<file path="src/rtl/chorus_tap_ctrl.sv">
// chorus_tap_ctrl
// Sequences an external synchronous 1R1W RAM as a modulated delay line for a
// chorus effect. Each accepted sample is written at the write pointer while a
// read is issued at an LFO-modulated distance behind it. One cycle later the
// RAM data is captured as the wet sample. The dry and wet samples are then
// presented together on the output.
//
// Handshakes: a transfer happens on a rising clk_i edge where valid and ready
// are both high. valid_o, once raised, holds with dry_o/wet_o stable until
// ready_i is seen high. ready_o never depends on valid_i.
//
// Ports:
//   clk_i, reset_i        clock, synchronous active-high reset
//   data_i/valid_i/ready_o  input sample stream
//   rate_i, depth_i        LFO phase increment and modulation depth (taken at accept)
//   valid_o/dry_o/wet_o/ready_i  output stream (dry and delayed samples)
//   wr_valid_o/wr_addr_o/wr_data_o  RAM write port
//   rd_valid_o/rd_addr_o/rd_data_i  RAM read port (data one cycle after enable)
//   dbg_state             current FSM state (0 IDLE, 1 WAIT, 2 OUT)
module chorus_tap_ctrl #(
    parameter int width_p      = 16,
    parameter int depth_p      = 1024,
    parameter int base_delay_p = 512,
    parameter int lfo_width_p  = 16,
    localparam int addr_w      = $clog2(depth_p)
) (
    input  logic                   clk_i,
    input  logic                   reset_i,
    input  logic [width_p-1:0]     data_i,
    input  logic                   valid_i,
    output logic                   ready_o,
    input  logic [lfo_width_p-1:0] rate_i,
    input  logic [addr_w-1:0]      depth_i,
    output logic                   valid_o,
    output logic [width_p-1:0]     dry_o,
    output logic [width_p-1:0]     wet_o,
    input  logic                   ready_i,
    output logic                   wr_valid_o,
    output logic [addr_w-1:0]      wr_addr_o,
    output logic [width_p-1:0]     wr_data_o,
    output logic                   rd_valid_o,
    output logic [addr_w-1:0]      rd_addr_o,
    input  logic [width_p-1:0]     rd_data_i,
    output logic [1:0]             dbg_state
);

    localparam int tri_w = lfo_width_p - 1;
    localparam logic [addr_w-1:0] dep_max  = addr_w'(base_delay_p - 1);
    localparam logic [addr_w-1:0] base_d   = addr_w'(base_delay_p);
    localparam logic [addr_w:0]   fill_max = (addr_w + 1)'(depth_p);

    typedef enum logic [1:0] {
        IDLE = 2'd0,
        WAIT = 2'd1,
        OUT  = 2'd2
    } state_t;

    state_t                  state;
    state_t                  state_n;
    logic [addr_w-1:0]       wr_ptr;
    logic [lfo_width_p-1:0]  phase;
    logic [addr_w:0]         fill;
    logic                    zero;
    logic                    accept;

    logic [tri_w-1:0]        tri_val;
    logic [addr_w-1:0]       dep;
    logic [tri_w+addr_w-1:0] prod;
    logic [addr_w-1:0]       offset;
    logic [addr_w-1:0]       d;

    // Triangle LFO from the pre-update phase. Since offset <= dep <= base-1,
    // d stays in 1..base, so the read never lands on the write address.
    always_comb begin
        tri_val = phase[lfo_width_p-1] ? ~phase[tri_w-1:0] : phase[tri_w-1:0];
        dep     = (depth_i > dep_max) ? dep_max : depth_i;
        prod    = {{addr_w{1'b0}}, tri_val} * {{tri_w{1'b0}}, dep};
        offset  = prod[tri_w +: addr_w];
        d       = base_d - offset;
    end

    // Next-state and handshake outputs.
    always_comb begin
        state_n = state;
        ready_o = 1'b0;
        valid_o = 1'b0;
        case (state)
            IDLE: ready_o = 1'b1;
            WAIT: state_n = OUT;
            OUT: begin
                valid_o = 1'b1;
                ready_o = ready_i;
            end
            default: state_n = IDLE;
        endcase
        // A new sample may enter in the same cycle the previous output leaves.
        accept = valid_i & ready_o & ~reset_i;
        if (state == IDLE && accept) begin
            state_n = WAIT;
        end else if (state == OUT && ready_i) begin
            state_n = accept ? WAIT : IDLE;
        end
    end

    // RAM port drive: both accesses happen only in the accept cycle.
    always_comb begin
        wr_valid_o = accept;
        wr_addr_o  = wr_ptr;
        wr_data_o  = data_i;
        rd_valid_o = accept;
        rd_addr_o  = wr_ptr - d;   // wraps naturally, depth is a power of two
    end

    always_ff @(posedge clk_i) begin
        if (reset_i) begin
            state  <= IDLE;
            wr_ptr <= '0;
            phase  <= '0;
            fill   <= '0;
            zero   <= 1'b0;
            dry_o  <= '0;
            wet_o  <= '0;
        end else begin
            state <= state_n;
            if (accept) begin
                dry_o  <= data_i;
                // Too few samples written yet: the tap would hit unwritten RAM.
                zero   <= (fill < {1'b0, d});
                phase  <= phase + rate_i;
                wr_ptr <= wr_ptr + 1'b1;
                if (fill != fill_max) begin
                    fill <= fill + 1'b1;
                end
            end
            if (state == WAIT) begin
                wet_o <= zero ? '0 : rd_data_i;
            end
        end
    end

    assign dbg_state = state;

endmodule

</file>
<file path="config.mk">
export PLATFORM = asap7
export DESIGN_NAME = chorus_tap_ctrl
export DESIGN_NICKNAME = d
export VERILOG_FILES = /design/src/rtl/chorus_tap_ctrl.sv
export SDC_FILE = /design/constraint.sdc
export NUM_CORES = 1
export LEC_CHECK = 0
export ABC_CLOCK_PERIOD_IN_PS = 1110
export BUFFER_PORTS_ARGS = -buffer_cell BUFx2_ASAP7_75t_R
export CORE_ASPECT_RATIO = 1.4
export CORE_MARGIN = 2.5
export CORE_UTILIZATION = 40
export CORNER = TC
export DETAILED_ROUTE_END_ITERATION = 12
export PLACE_DENSITY_LB_ADDON = 0.05
export SLEW_MARGIN = 30
export SYNTH_ARGS = -nofsm -noshare
export SYNTH_HDL_FRONTEND = slang
export SYNTH_SLANG_ARGS = --single-unit
</file>
<file path="constraint.sdc">
# times in ps, capacitances in fF
create_clock -name clk_i -period 1110 [get_ports clk_i]
set_clock_uncertainty 10 [all_clocks]
set_input_delay 55.5 -clock clk_i [delete_from_list [all_inputs] [get_ports clk_i]]
set_output_delay 55.5 -clock clk_i [all_outputs]
set_load 1 [all_outputs]
</file>
* Yosys cells after proc, flatten, opt, wreduce, memory -nomap -nowiden
Index checks and enable logic that the tools add are counted.
Word-level totals: register bits after elaboration 72, input port bits 62, word-level logic and storage cells 40
Operators by class: $add $sub $neg 5, $mul 1, order comparisons 2, equal/unequal tests 5, muxes and demuxes 9, bitwise logic cells 4, reduce and logical (&&, ||, !) cells 6
Operators with widths (count):
- 15-bit by 10-bit multiplier with 25-bit output | 1
- 16-bit adder | 1
- 16-bit two-way mux | 1
- 15-bit two-way mux | 1
- 15-bit NOT | 1
- 11-bit by 1-bit adder with 11-bit output (second input constant) | 1
- 11-bit by 10-bit < comparator with 1-bit output | 1
- 11-bit inequality test (second input constant) | 1
- 10-bit by 1-bit adder with 10-bit output (second input constant) | 1
- 10-bit by 9-bit greater-than comparator with 1-bit output (second input constant) | 1
- 10-bit two-way mux | 1
- 10-bit subtractor | 1
- 10-bit subtractor (first input constant) | 1
- 2-bit one-hot mux with 2 select lines | 1
- 2-bit OR reduction | 2
- 1-bit two-way mux | 3
- 3-bit by 1-bit inequality test with 1-bit output (second input constant) | 1
- 1-bit AND | 2
- 2-bit by 1-bit equality test with 1-bit output (second input constant) | 1
- 2-bit equality test (second input constant) | 1
- 1-bit logical AND | 2
- 2-bit logical NOT | 1
- 2-bit two-way mux | 1
- 2-bit by 1-bit inequality test with 1-bit output (second input constant) | 1
- 3 further kinds | 3

* Logic depth before layout (Yosys ltp)
Gate-level depths: netlist (run 1).
depth after elaboration 7, gate-level depth with buffers 35, depth with buffers taken out 32

* Worst setup path before layout (run 1)
Ideal clock, no wire load.
path type flip-flop to output port, start register phase[15], end output rd_addr_o[9], data arrival time 1133.4 ps, required time 1044.5 ps, slack -88.9 ps, stages on the path, launching flop included 32, path through DFFHQNx1 BUFx6f BUFx2 XOR2x2 BUFx2 NAND2x1 FAx1 FAx1 INVx1 FAx1 INVx1 FAx1 INVx1 FAx1 XOR2x2 AND3x1 AND3x1 OA31x2 OR4x1 OA211x2 BUFx6f NAND2x1 NAND2x1 FAx1 INVx1 AND4x1 OR4x1 OA221x2 OR5x1 AO32x1 MAJx2 XNOR2x1
Between the ends: word-level cells in the longest chain between the ends 4
RTL lines:
- start: declaration | RTL line 61 | logic [lfo_width_p-1:0] phase;
- start signal: assignment | RTL line 129 | phase <= phase + rate_i;
- 15-bit two-way mux | RTL line 75 | tri_val = phase[lfo_width_p-1] ? ~phase[tri_w-1:0] : phase[tri_w-1:0];
- 15-bit by 10-bit multiplier with 25-bit output | RTL line 77 | prod = {{addr_w{1'b0}}, tri_val} * {{tri_w{1'b0}}, dep};
- 10-bit subtractor | RTL line 79 | d = base_d - offset;
- 10-bit subtractor | RTL line 111 | rd_addr_o = wr_ptr - d;
- end: declaration | RTL line 42 | output logic [addr_w-1:0] rd_addr_o,
No other way between the ends.

* Worst setup path in the final report (run 1)
Same ends and word-level chain as after synthesis.

==> results.md, run 1 <==
- The flow ran to the end, but the final reports show violations.
- The checks that failed: negative setup slack.
- The final-layout setup total negative slack is -220 ps.
- The share of synthesized flip-flops with an asynchronous set or reset is 0%.
- The global-route usage over all layers is 7.27%.
- The post-synthesis net count is 1353.
- From left edge to right edge, the die measures 20.6 microns.
- At the pin with the least slew margin, the transition time is 178 ps.
- The total buffers and inverters traversed by the critical path is 8.
- The total standard cell area after synthesis is 137 sq um.
- For the worst setup path, the data arrival time is 1120 ps.
- In this run, placement finished with an instance count of 1575.
- The final net count is 1617.
- After detailed routing, the average wire length per cell comes to 2.06 microns.
- The number of buffers between clock root and the deepest sink is 2.
- The root buffer cell chosen for the clock tree is BUFx8.
- In this run, synthesis produced a sequential element count of 72.
- The die is 26.9 microns tall.
- The number of CTS-inserted buffers is 9.
- The clock slew at the register clock pins of the worst setup and hold paths is 18 ps.
- The clock network latency to the later pin of the worst-skew pair is 57 ps.
- The area after detailed placement is 160 sq um.
- A synthesized cell averages 0.114 sq um.
- In this run the worst setup path begins at phase[15].
- Cells with a size suffix above 1 make up 52.5% of the layout.
- The number of ports placed on the die boundary is 136.
- The global route total overflow is 0.
- The aggregate routed wire length is 3350 microns.
- The count of unique library cells instantiated by Yosys is 41.
- Of the available clock period, the critical path in the final layout requires 107%.
- After clock tree synthesis, the flow added hold-fix buffers numbering 0.
- The relative area change from synthesis to final layout is 23.0%.
- Setup repair after global routing could not meet its margin everywhere.
- Setup violations remaining at the end of the flow were counted as 5.
- The TritonCTS clock tree is done.
- The vias per cell is 6.29.
- For this run, the number of Yosys warnings is 1.
- In this run the standard cell core region covers 337 sq um.
- For this run, design rule violations remaining after detail routing come to 0.
- The most congested layer reported by global routing is M3.
- The achievable clock frequency is 843 MHz.
- In this design, the stage delay of the slowest critical-path cell is 69 ps.
- The layout has 1953 filler cells.
- The total count of hold-check failures in the final report is 0.
- The congestion estimate from routability-driven global placement came to 0.600.
- The die covers 556 sq um.
- The worst setup path is of the reg2out kind.
- The setup check on the worst reg-to-reg path leaves a slack of 104 ps.
- The max-slew violation total from the final report is 0.
- The global-route track usage on M4 is 1.51%.
- Entering global routing, the biggest net connects 70 pins.
- The endpoint identified for the worst register-to-register timing path is zero.
- Counting buffers and inverters, the worst setup path is 33 cells deep.
- The M2 global-route usage is 14.0%.
- The effective utilization at floorplan is 40.7%.
- The post-detailed-route count of antenna-violating nets is 0.
- The startpoint of the worst register-to-register path is phase[15].
- For the worst flop-to-flop path, the logic depth is 32.
- In this run, the number of DRC markers left after iteration 0 of detailed routing was 113.
- Leaving out fill and tap cells, the most frequent cells in the layout are INVx1 (218), BUFx3 (173), BUFx2 (128).
- The family with the most delay on the worst path is adder cells.
- Among all stages on the critical path, the largest delay is contributed by FAx1.
- In this run the worst hold path is classified as in2reg.
- The worst-case setup slack after placement is -65.4 ps.
- The number of sinks handled by clock tree synthesis is 72.
- The first-pass GRT wire length is 5270 microns.
- 0 antenna diodes ended up in the layout.
- The floorplan has 80 rows.
- The timing endpoint of the critical path is rd_addr_o[9].
- The highest net fanout along the worst path is 6.
- The count of cells in the finished layout, fillers not included, comes to 1628.
- The endpoint class of the critical path is an output pin.
- The max-capacitance violation count is 0.
- The post-synthesis instance total is 1199.
- For this run, the detailed router's first-pass iteration total came to 4.
- Summing the sequential cell areas from Yosys gives 15.3% of the chip area.
- In the synthesized netlist the dominant register cell turns out to be DFFHQNx1.
- The number of vias after detailed routing is 10200.
- The number of levels in the clock H-tree is 3.
- After layout, the worst setup slack is -75.9 ps.
- Leaving out fill and tap cells, the most frequent cell in the layout is INVx1.
- The via count of the first global-routing pass is 10200.
- The M3 capacity usage during global routing is 17.1%.
- The minimum clock period is 1186 ps.
- Detailed placement finished with a half-perimeter wire length of 2870 microns.
- The required arrival time at the worst endpoint is 1045 ps.
- The finished cells cover 169 sq um.
- The worst pin sits at a relative slew slack of 44.3%.
- The number of input and output port buffers inserted is 135.
- The total area of multi-input combinational cells is 102 sq um.
- The area taken by flip-flops and latches is 21.0 sq um.
- The startpoint type of the worst setup path is a flip-flop.
- Among the stages of the critical path, the cell type that occurs most often is FAx1.
layer usage:
metal  routed length [microns]  part of all wire (%)  vias to the layer above
M1                           -                     -                     4086
M2                        1200                    36                     5775
M3                        1870                    56                      304
M4                         167                   5.0                       67
M5                         114                   3.4                        0
M6                           0                     0                        0
M7                           0                     0                        -
stage by stage:
stage | hold slack [ps] | utilization (%)
after floorplan | 42.6 | -
after global placement | 62.7 | 47.6
after detailed placement | 63.2 | 47.6
after CTS | 9.19 | 49.8
after global routing | 9.10 | 50.0
final | 12.6 | 50.0
synthesized netlist by cell type, drive strengths merged (3+ instances only):
library cell	number	share of area, %
OA21	32	2.4
AO221	10	1.1
INV	225	7.2
AND4	11	0.82
DFFHQN	72	15
AND2	122	7.8
OA211	29	2.5
OR4	5	0.37
AND3	76	4.8
XNOR2	78	9.1
AO21	22	1.4
OAI21	19	1.6
AND5	4	0.34
AO32	4	0.34
BUF	70	3.8
NOR3	3	0.35
OR3	32	2.0
XOR2	47	5.5
OA31	4	0.64
NOR2	43	2.7
OR2	44	2.8
AOI211	3	0.38
NAND2	75	4.8
MAJ	55	5.3
AO211	3	0.51
FA	92	14
AOI21	6	0.51
final cells by class:
class | count | area share, %
clock inverter | 4 | 0.536
timing repair buffer | 323 | 16.4
clock buffer | 12 | 1.71
multi-input combinational | 832 | 60.2
tap | 160 | 2.77
inverter | 225 | 5.91
sequential | 72 | 12.4
flip-flops by register name, summed over array words and instances (netlist names):
register	count
dry_o	16
wr_addr_o	10
dbg_state	2
phase	16
wet_o	16
fill	11
zero	1
how the worst min path moves through the flow:
stage,start,end,cells after the start
2_1_floorplan,reset_i,wr_addr_o[1],1
3_3_place_gp,wr_addr_o[2],wr_addr_o[2],2
3_5_place_dp,wr_addr_o[2],wr_addr_o[2],2
4_1_cts,reset_i,wr_addr_o[1],2
5_1_grt,reset_i,wr_addr_o[1],2
6_report,reset_i,wr_addr_o[1],2
logic make-up (layout without fill, tap and decap cells):
family / count (synthesis) / after routing / synth area share, %
compound gates: 142 / 142 / 12.7
xor+xnor: 125 / 125 / 14.6
fa+ha+maj: 147 / 147 / 19.0
buf+inv: 295 / 564 / 11.1
flops: 72 / 72 / 15.3
simple gates: 418 / 418 / 27.3
timing repair:
item                       in CTS  in global routing
resized for setup              30                  4
gates cloned                    1                  0
setup buffers                  31                  7
pin swaps                      67                 19
setup endpoints to repair       6                  7
Power of run 1 is not shown: default switching activity piles up to over one toggle a cycle in this logic, so the estimate is an artifact.
==> run 2, diff against run 1 <==
==> constraint.sdc (replaced) <==
# times in ps, capacitances in fF
create_clock -name clk_i -period 1110 [get_ports clk_i]
set_clock_uncertainty 10 [all_clocks]
set_input_delay 222 -clock clk_i [delete_from_list [all_inputs] [get_ports clk_i]]
set_output_delay 222 -clock clk_i [all_outputs]
set_load 1 [all_outputs]
==> run 2 against run 1 <==
The run still ends with negative setup slack unresolved. Non-clock buffer count increased by 62. Maximum frequency decreased by 18%. Via count increased by 1.4%. Setup slack got worse by 260 ps. Critical endpoint unchanged. Largest cell class unchanged.
==> results.md, run 2 (same netlist as run 1, synthesis figures left out) <==
- The worst hold path belongs to the class reg2reg.
- The worst relative slew slack is 45.7%.
- Counting I/O delays and the setup requirement, the final critical path takes 1444 ps.
- The height of the die is 26.9 microns.
- The initial utilization of the core area, before any placement, comes to 40.7%.
- Data on the critical path arrives at its endpoint at 1212 ps.
- Port buffering added 135 buffers.
- In the final layout, the registers with the most flip-flops are dry_o (16), phase (16), wet_o (16).
- The DRC violation count after routing is 0.
- The final layout contains routed wiring with a total length of 3330 microns.
- The largest single stage delay on the critical path is 51 ps.
- The post-layout instance count excluding filler cells is 1691.
- The worst setup path is captured at an output pin.
- The final net count is 1680.
- The via count of the first global-routing pass is 10400.
- After global routing the overflow that remains totals 0.
- The minimum setup slack in the final design is -334 ps.
- After clock tree synthesis, the clock-pin slew on the worst setup and hold paths is 16 ps.
- The number of placed instances, taps included is 1652.
- The number of cells on the worst reg-to-reg path is 31.
- Once detail routing completed, the nets flagged for antenna violations numbered 0.
- The flow ran to the end, but the final reports show violations.
- The worst hold path was traced through 2 stages.
- At the worst endpoint, the required time is 878 ps.
- The slowest stage of the critical path is the FAx1 cell.
- The worst hold path begins at fill[5].
- Summed over all nets, the half-perimeter wirelength after detailed placement is 2880 microns.
- The post-detailed-route wirelength per cell is 1.97 microns.
- The longest clock path from root to sink contains 2 buffers.
- After clock tree synthesis, the flow added hold-fix buffers numbering 0.
- In this run the number of H-tree levels came out at 3.
- After floorplanning, the core was divided into 80 placement rows.
- The core region area is 337 sq um.
- For this run, the detailed router's first-pass iteration total came to 4.
- After the first detailed-routing iteration, the DRC count stood at 187.
- Leaving out fill and tap cells, the most frequent cells in the layout are BUFx3 (240), INVx1 (219), BUFx2 (124).
- The x dimension of the die is 20.6 microns.
- For hold timing, the worst endpoint is fill[5].
- In the finished design, the share of the clock period the worst path needs comes to 130%.
- The total count of hold-check failures in the final report is 0.
- The total inserted antenna cells is 0.
- The first global-routing pass estimated 5260 microns of wire.
- The cell sitting at the root of the clock tree is a BUFx8.
- The number of vias after detailed routing is 10400.
- The critical path contains buffers and inverters numbering 10 combined.
- The most common cell after layout, fill and taps aside is BUFx3.
- The final estimated routing congestion in global placement is 0.581.
- The category of the critical setup timing path is in2out.
- The startpoint of the worst register-to-register path is phase[15].
- The max-slew violation total from the final report came to 0.
- The number of ports placed on the die boundary is 136.
- TritonCTS built the clock tree.
- The family with the most delay on the worst path is adder cells.
- The later pin in the worst-skew pair is clocked with a latency of 56 ps.
- Counting every sink on the clock net gives 72.
- Of all nets on the critical path, the largest fanout is 5.
- The cell repeated most along the worst path is FAx1.
- The setup slack on the worst flop-to-flop path is 98 ps.
- The largest net degree at the start of global routing is 70.
- The checks that failed: negative setup slack.
- For this run, the top clock speed supported by timing is 692 MHz.
- Dividing the detail-routed via count by the number of cells gives 6.13.
- The floorplan step defined a die boundary enclosing 556 sq um.
- The worst setup path is launched from an input port.
- Clock tree synthesis inserted a total of 9 buffers.
- In this run the critical register-to-register path is captured at zero.
- The global-route usage over all layers is 7.26%.
- The max-capacitance violation count is 0.
- The area growth from synthesis to layout is 27.1%.
- The setup violation total in the final timing report is 10.
- For the pin with the worst max-slew slack, the measured transition is 174 ps.
- The filler cells instantiated in the layout total 1967.
- Setup repair after global routing could not meet its margin everywhere.
- Cells with a size suffix above 1 make up 54.6% of the layout.
[run 2: how the worst max path moves through the flow]
stage | from | endpoint | slack [ps] | cells past startpoint
after floorplan | depth_i[9] | rd_addr_o[9] | -342 | 30
after global placement | depth_i[9] | rd_addr_o[9] | -362 | 35
after detailed placement | depth_i[9] | rd_addr_o[9] | -366 | 33
after CTS | depth_i[9] | rd_addr_o[9] | -340 | 34
after global routing | depth_i[9] | rd_addr_o[9] | -378 | 34
final | depth_i[9] | rd_addr_o[9] | -334 | 35
[run 2: final cells by class]
type / count / area [sq um] / share of cell area, %
clock buffers: 11 / 1.98 / 1.14
clock inverters: 5 / 0.962 / 0.552
repair buffers: 385 / 33.3 / 19.1
well taps: 160 / 4.67 / 2.68
flip-flops and latches: 72 / 21.0 / 12.0
multi-input cells: 833 / 102 / 58.8
inverters: 225 / 9.96 / 5.71
[run 2: metrics by stage]
stage	hold slack, ps	cell area, sq um	utilization, %	setup TNS [ps]	setup slack (ps)
floorplan	59.0	138	-	-2036	-342
global placement	61.9	168	49.8	-2459	-362
detailed placement	62.6	168	49.8	-2473	-366
CTS	62.7	172	51.2	-2216	-340
global route	65.5	174	51.7	-2584	-378
finish	62.3	174	51.7	-2160	-334
[run 2: timing repair]
action / in CTS / in global routing
pin swaps: 53 / 69
resized for setup: 23 / 16
setup endpoints to repair: 11 / 11
setup buffers: 12 / 14
gates cloned: 1 / 0
[run 2: tightest hold or removal path, stage by stage (launching register included)]
cell      delay, ps
DFFHQNx1         59
NAND2x1          11
AND3x1           15
[run 2: per-layer routing]
metal  global-route usage, %  wire [microns]
M5                      1.81              98
M2                      14.0            1190
M6                         0               0
M3                      17.4            1870
M4                      1.39             175
M7                         0               0
Power of run 2 is left out for the same reason.
==> run 3, diff against run 2 <==
Settings changed: ABC_CLOCK_PERIOD_IN_PS 1110 to 1350.
Clock period 1110 ps to 1350 ps, I/O delays scaled along.
==> run 3 against run 2 <==
The flow still finishes with violations (negative setup slack). Critical path depth shrank 2. Clock-buffer cell count shrank 1. Final cell count shrank 2.1%. Global-route usage is essentially flat. Utilization shrank 1.2 points. Via count shrank 0.93%. Critical path type unchanged. Largest cell class unchanged.
==> results.md, run 3 (same netlist as run 1, synthesis figures left out) <==
- At the pin with the least slew margin, the transition time is 188 ps.
- The post-detailed-route wirelength per cell is 2.00 microns.
- The violation count after the first detailed-route iteration is 172.
- The critical hold path startpoint is fill[5].
- By startpoint and endpoint, the worst setup path is classified as in2out.
- The stage delay of the slowest cell on the critical path is 69 ps.
- Entering global routing, the biggest net connects 71 pins.
- The total count of hold-check failures in the final report is 0.
- In this run the tightest slew margin relative to its limit is 41.3%.
- The final reports fail on negative setup slack.
- The endpoint class of the critical path is an output pin.
- The die is 20.6 microns wide.
- The critical path arrival is 1264 ps.
- Summed over all layers, the global routing overflow is 0.
- The count of fill cells added during filler insertion is 1918.
- The wire length on M3 is 1840 microns.
- The library cells used most frequently in the layout, excluding fill and tap cells, are INVx1 (219), BUFx3 (210), BUFx2 (126).
- The most critical setup path has its startpoint at depth_i[9].
- The global-route usage over all layers is 7.27%.
- Buffers inserted to repair hold after CTS numbered 0.
- The first-pass GRT wire length is 5290 microns.
- The H-tree generated during clock tree synthesis spans 3 levels.
- The count of cells in the finished layout, fillers not included, comes to 1655.
- The area taken by flip-flops and latches is 21.0 sq um.
- The startpoint of the worst register-to-register path is phase[15].
- The worst hold-check path type is reg2reg.
- The core region area is 337 sq um.
- The final estimated routing congestion in global placement is 0.582.
- The max-slew violation total from the final report is 0.
- The minimum setup slack in the final design is -194 ps.
- The minimum clock period is 1544 ps.
- The clock reaches the later pin of the worst-skew pair after 57 ps.
- The number of sinks handled by clock tree synthesis is 72.
- The number of placed instances, taps included is 1625.
- The die area is 556 sq um.
- By instance count, the cell type seen most on the critical path is FAx1.
- The vias per cell is 6.21.
- The number of ports placed on the die boundary is 136.
- TritonCTS built the clock tree.
- The startpoint type of the worst setup path is an input port.
- The setup violation total in the final timing report is 7.
- The post-detailed-route count of antenna-violating nets is 0.
- The worst path uses 114% of the clock period.
- The number of CTS-inserted buffers is 9.
- The run finished, with violations left.
- The aggregate routed wire length is 3320 microns.
- The via count of the first global-routing pass came to 10300.
- The first detailed-routing pass took 4 iterations.
- The master of the slowest instance on the critical path is FAx1.
- For this block, the via count after detailed routing is 10300.
- The amount of wire on M4 after detailed routing is 175 microns.
- The final layout contains 1644 nets.
- In this run the core area contains 80 standard-cell rows.
- In the final layout, the share of cells above drive strength 1 is 53.3%.
- The number of buffers between clock root and the deepest sink is 2.
- The clock slew at the register clock pins of the worst setup and hold paths is 17 ps.
- Leaving out fill and tap cells, the most frequent cell in the layout is INVx1.
- The CTS root buffer is BUFx8.
- The total inserted antenna cells is 0.
- The number of input and output port buffers inserted is 135.
- The total area of multi-input combinational cells is 102 sq um.
- After detailed routing, the number of remaining DRC violations is 0.
- The highest net fanout along the worst path is 6.
- The achievable clock frequency is 647 MHz.
- The effective utilization at floorplan is 40.7%.
- The required arrival time at the worst endpoint is 1070 ps.
- In this run the vertical extent of the chip is 26.9 microns.
- The final-layout setup total negative slack is -903 ps.
- In the final layout, the registers with the most flip-flops are dry_o (16), phase (16), wet_o (16).
- The wire-length estimate of the detail-placed layout is 2860 microns.
- From synthesis to final layout, the design area changed by 24.2%.
- The max-capacitance violation count is 0.
- The detailed router put a total of 1190 microns of wire on M2.
- Setup repair after global routing could not meet its margin everywhere.
## run 3: critical path, delay by kind of cell
kind,cells,cell delay (ps)
xor+xnor,2,56
buf+inv,10,193
simple gates,9,237
compound gates,4,147
fa+ha+maj,8,354
## run 3: area by class of cell
cell class | instances | area share (%)
Clock buffer | 10 | 1.04
Timing Repair Buffer | 350 | 17.7
Sequential cell | 72 | 12.3
Inverter | 225 | 5.85
Clock inverter | 6 | 0.488
Tap cell | 160 | 2.74
Multi-Input combinational cell | 832 | 59.8
## run 3: through the flow
| stage | area (sq um) | utilization, % | hold slack (ps) | setup slack, ps |
|---|---|---|---|---|
| floorplan | 138 | - | 59.0 | -198 |
| CTS | 170 | 50.3 | 62.3 | -196 |
| global placement | 165 | 49.0 | 62.2 | -247 |
| global route | 170 | 50.5 | 64.7 | -234 |
| detailed placement | 165 | 49.0 | 61.8 | -250 |
| finish | 170 | 50.5 | 63.0 | -194 |
## run 3: layer usage
layer | track usage [%] | part of all wire (%) | vias up
M7 | 0 | 0 | -
M6 | 0 | 0 | 0
M5 | 2.04 | 3.5 | 0
M4 | 1.66 | 5.3 | 72
M3 | 16.9 | 55 | 318
M2 | 14.1 | 36 | 5743
M1 | - | - | 4142
## run 3: timing repair
| action | 4_1_cts | 5_1_grt |
|---|---|---|
| pin swaps | 50 | 22 |
| setup buffers | 9 | 7 |
| endpoints found under the setup margin | 8 | 8 |
| gates resized for setup | 23 | 6 |
## run 3: final timing paths
check / to / slack (ps) / depth (start not counted)
worst max-delay path: rd_addr_o[9] / -194 / 33
worst max register to register: zero / 316 / 30
worst min-delay path: fill[5] / 63 / 2
worst min register to register: fill[5] / 63 / 2
Power of run 3 is left out for the same reason.
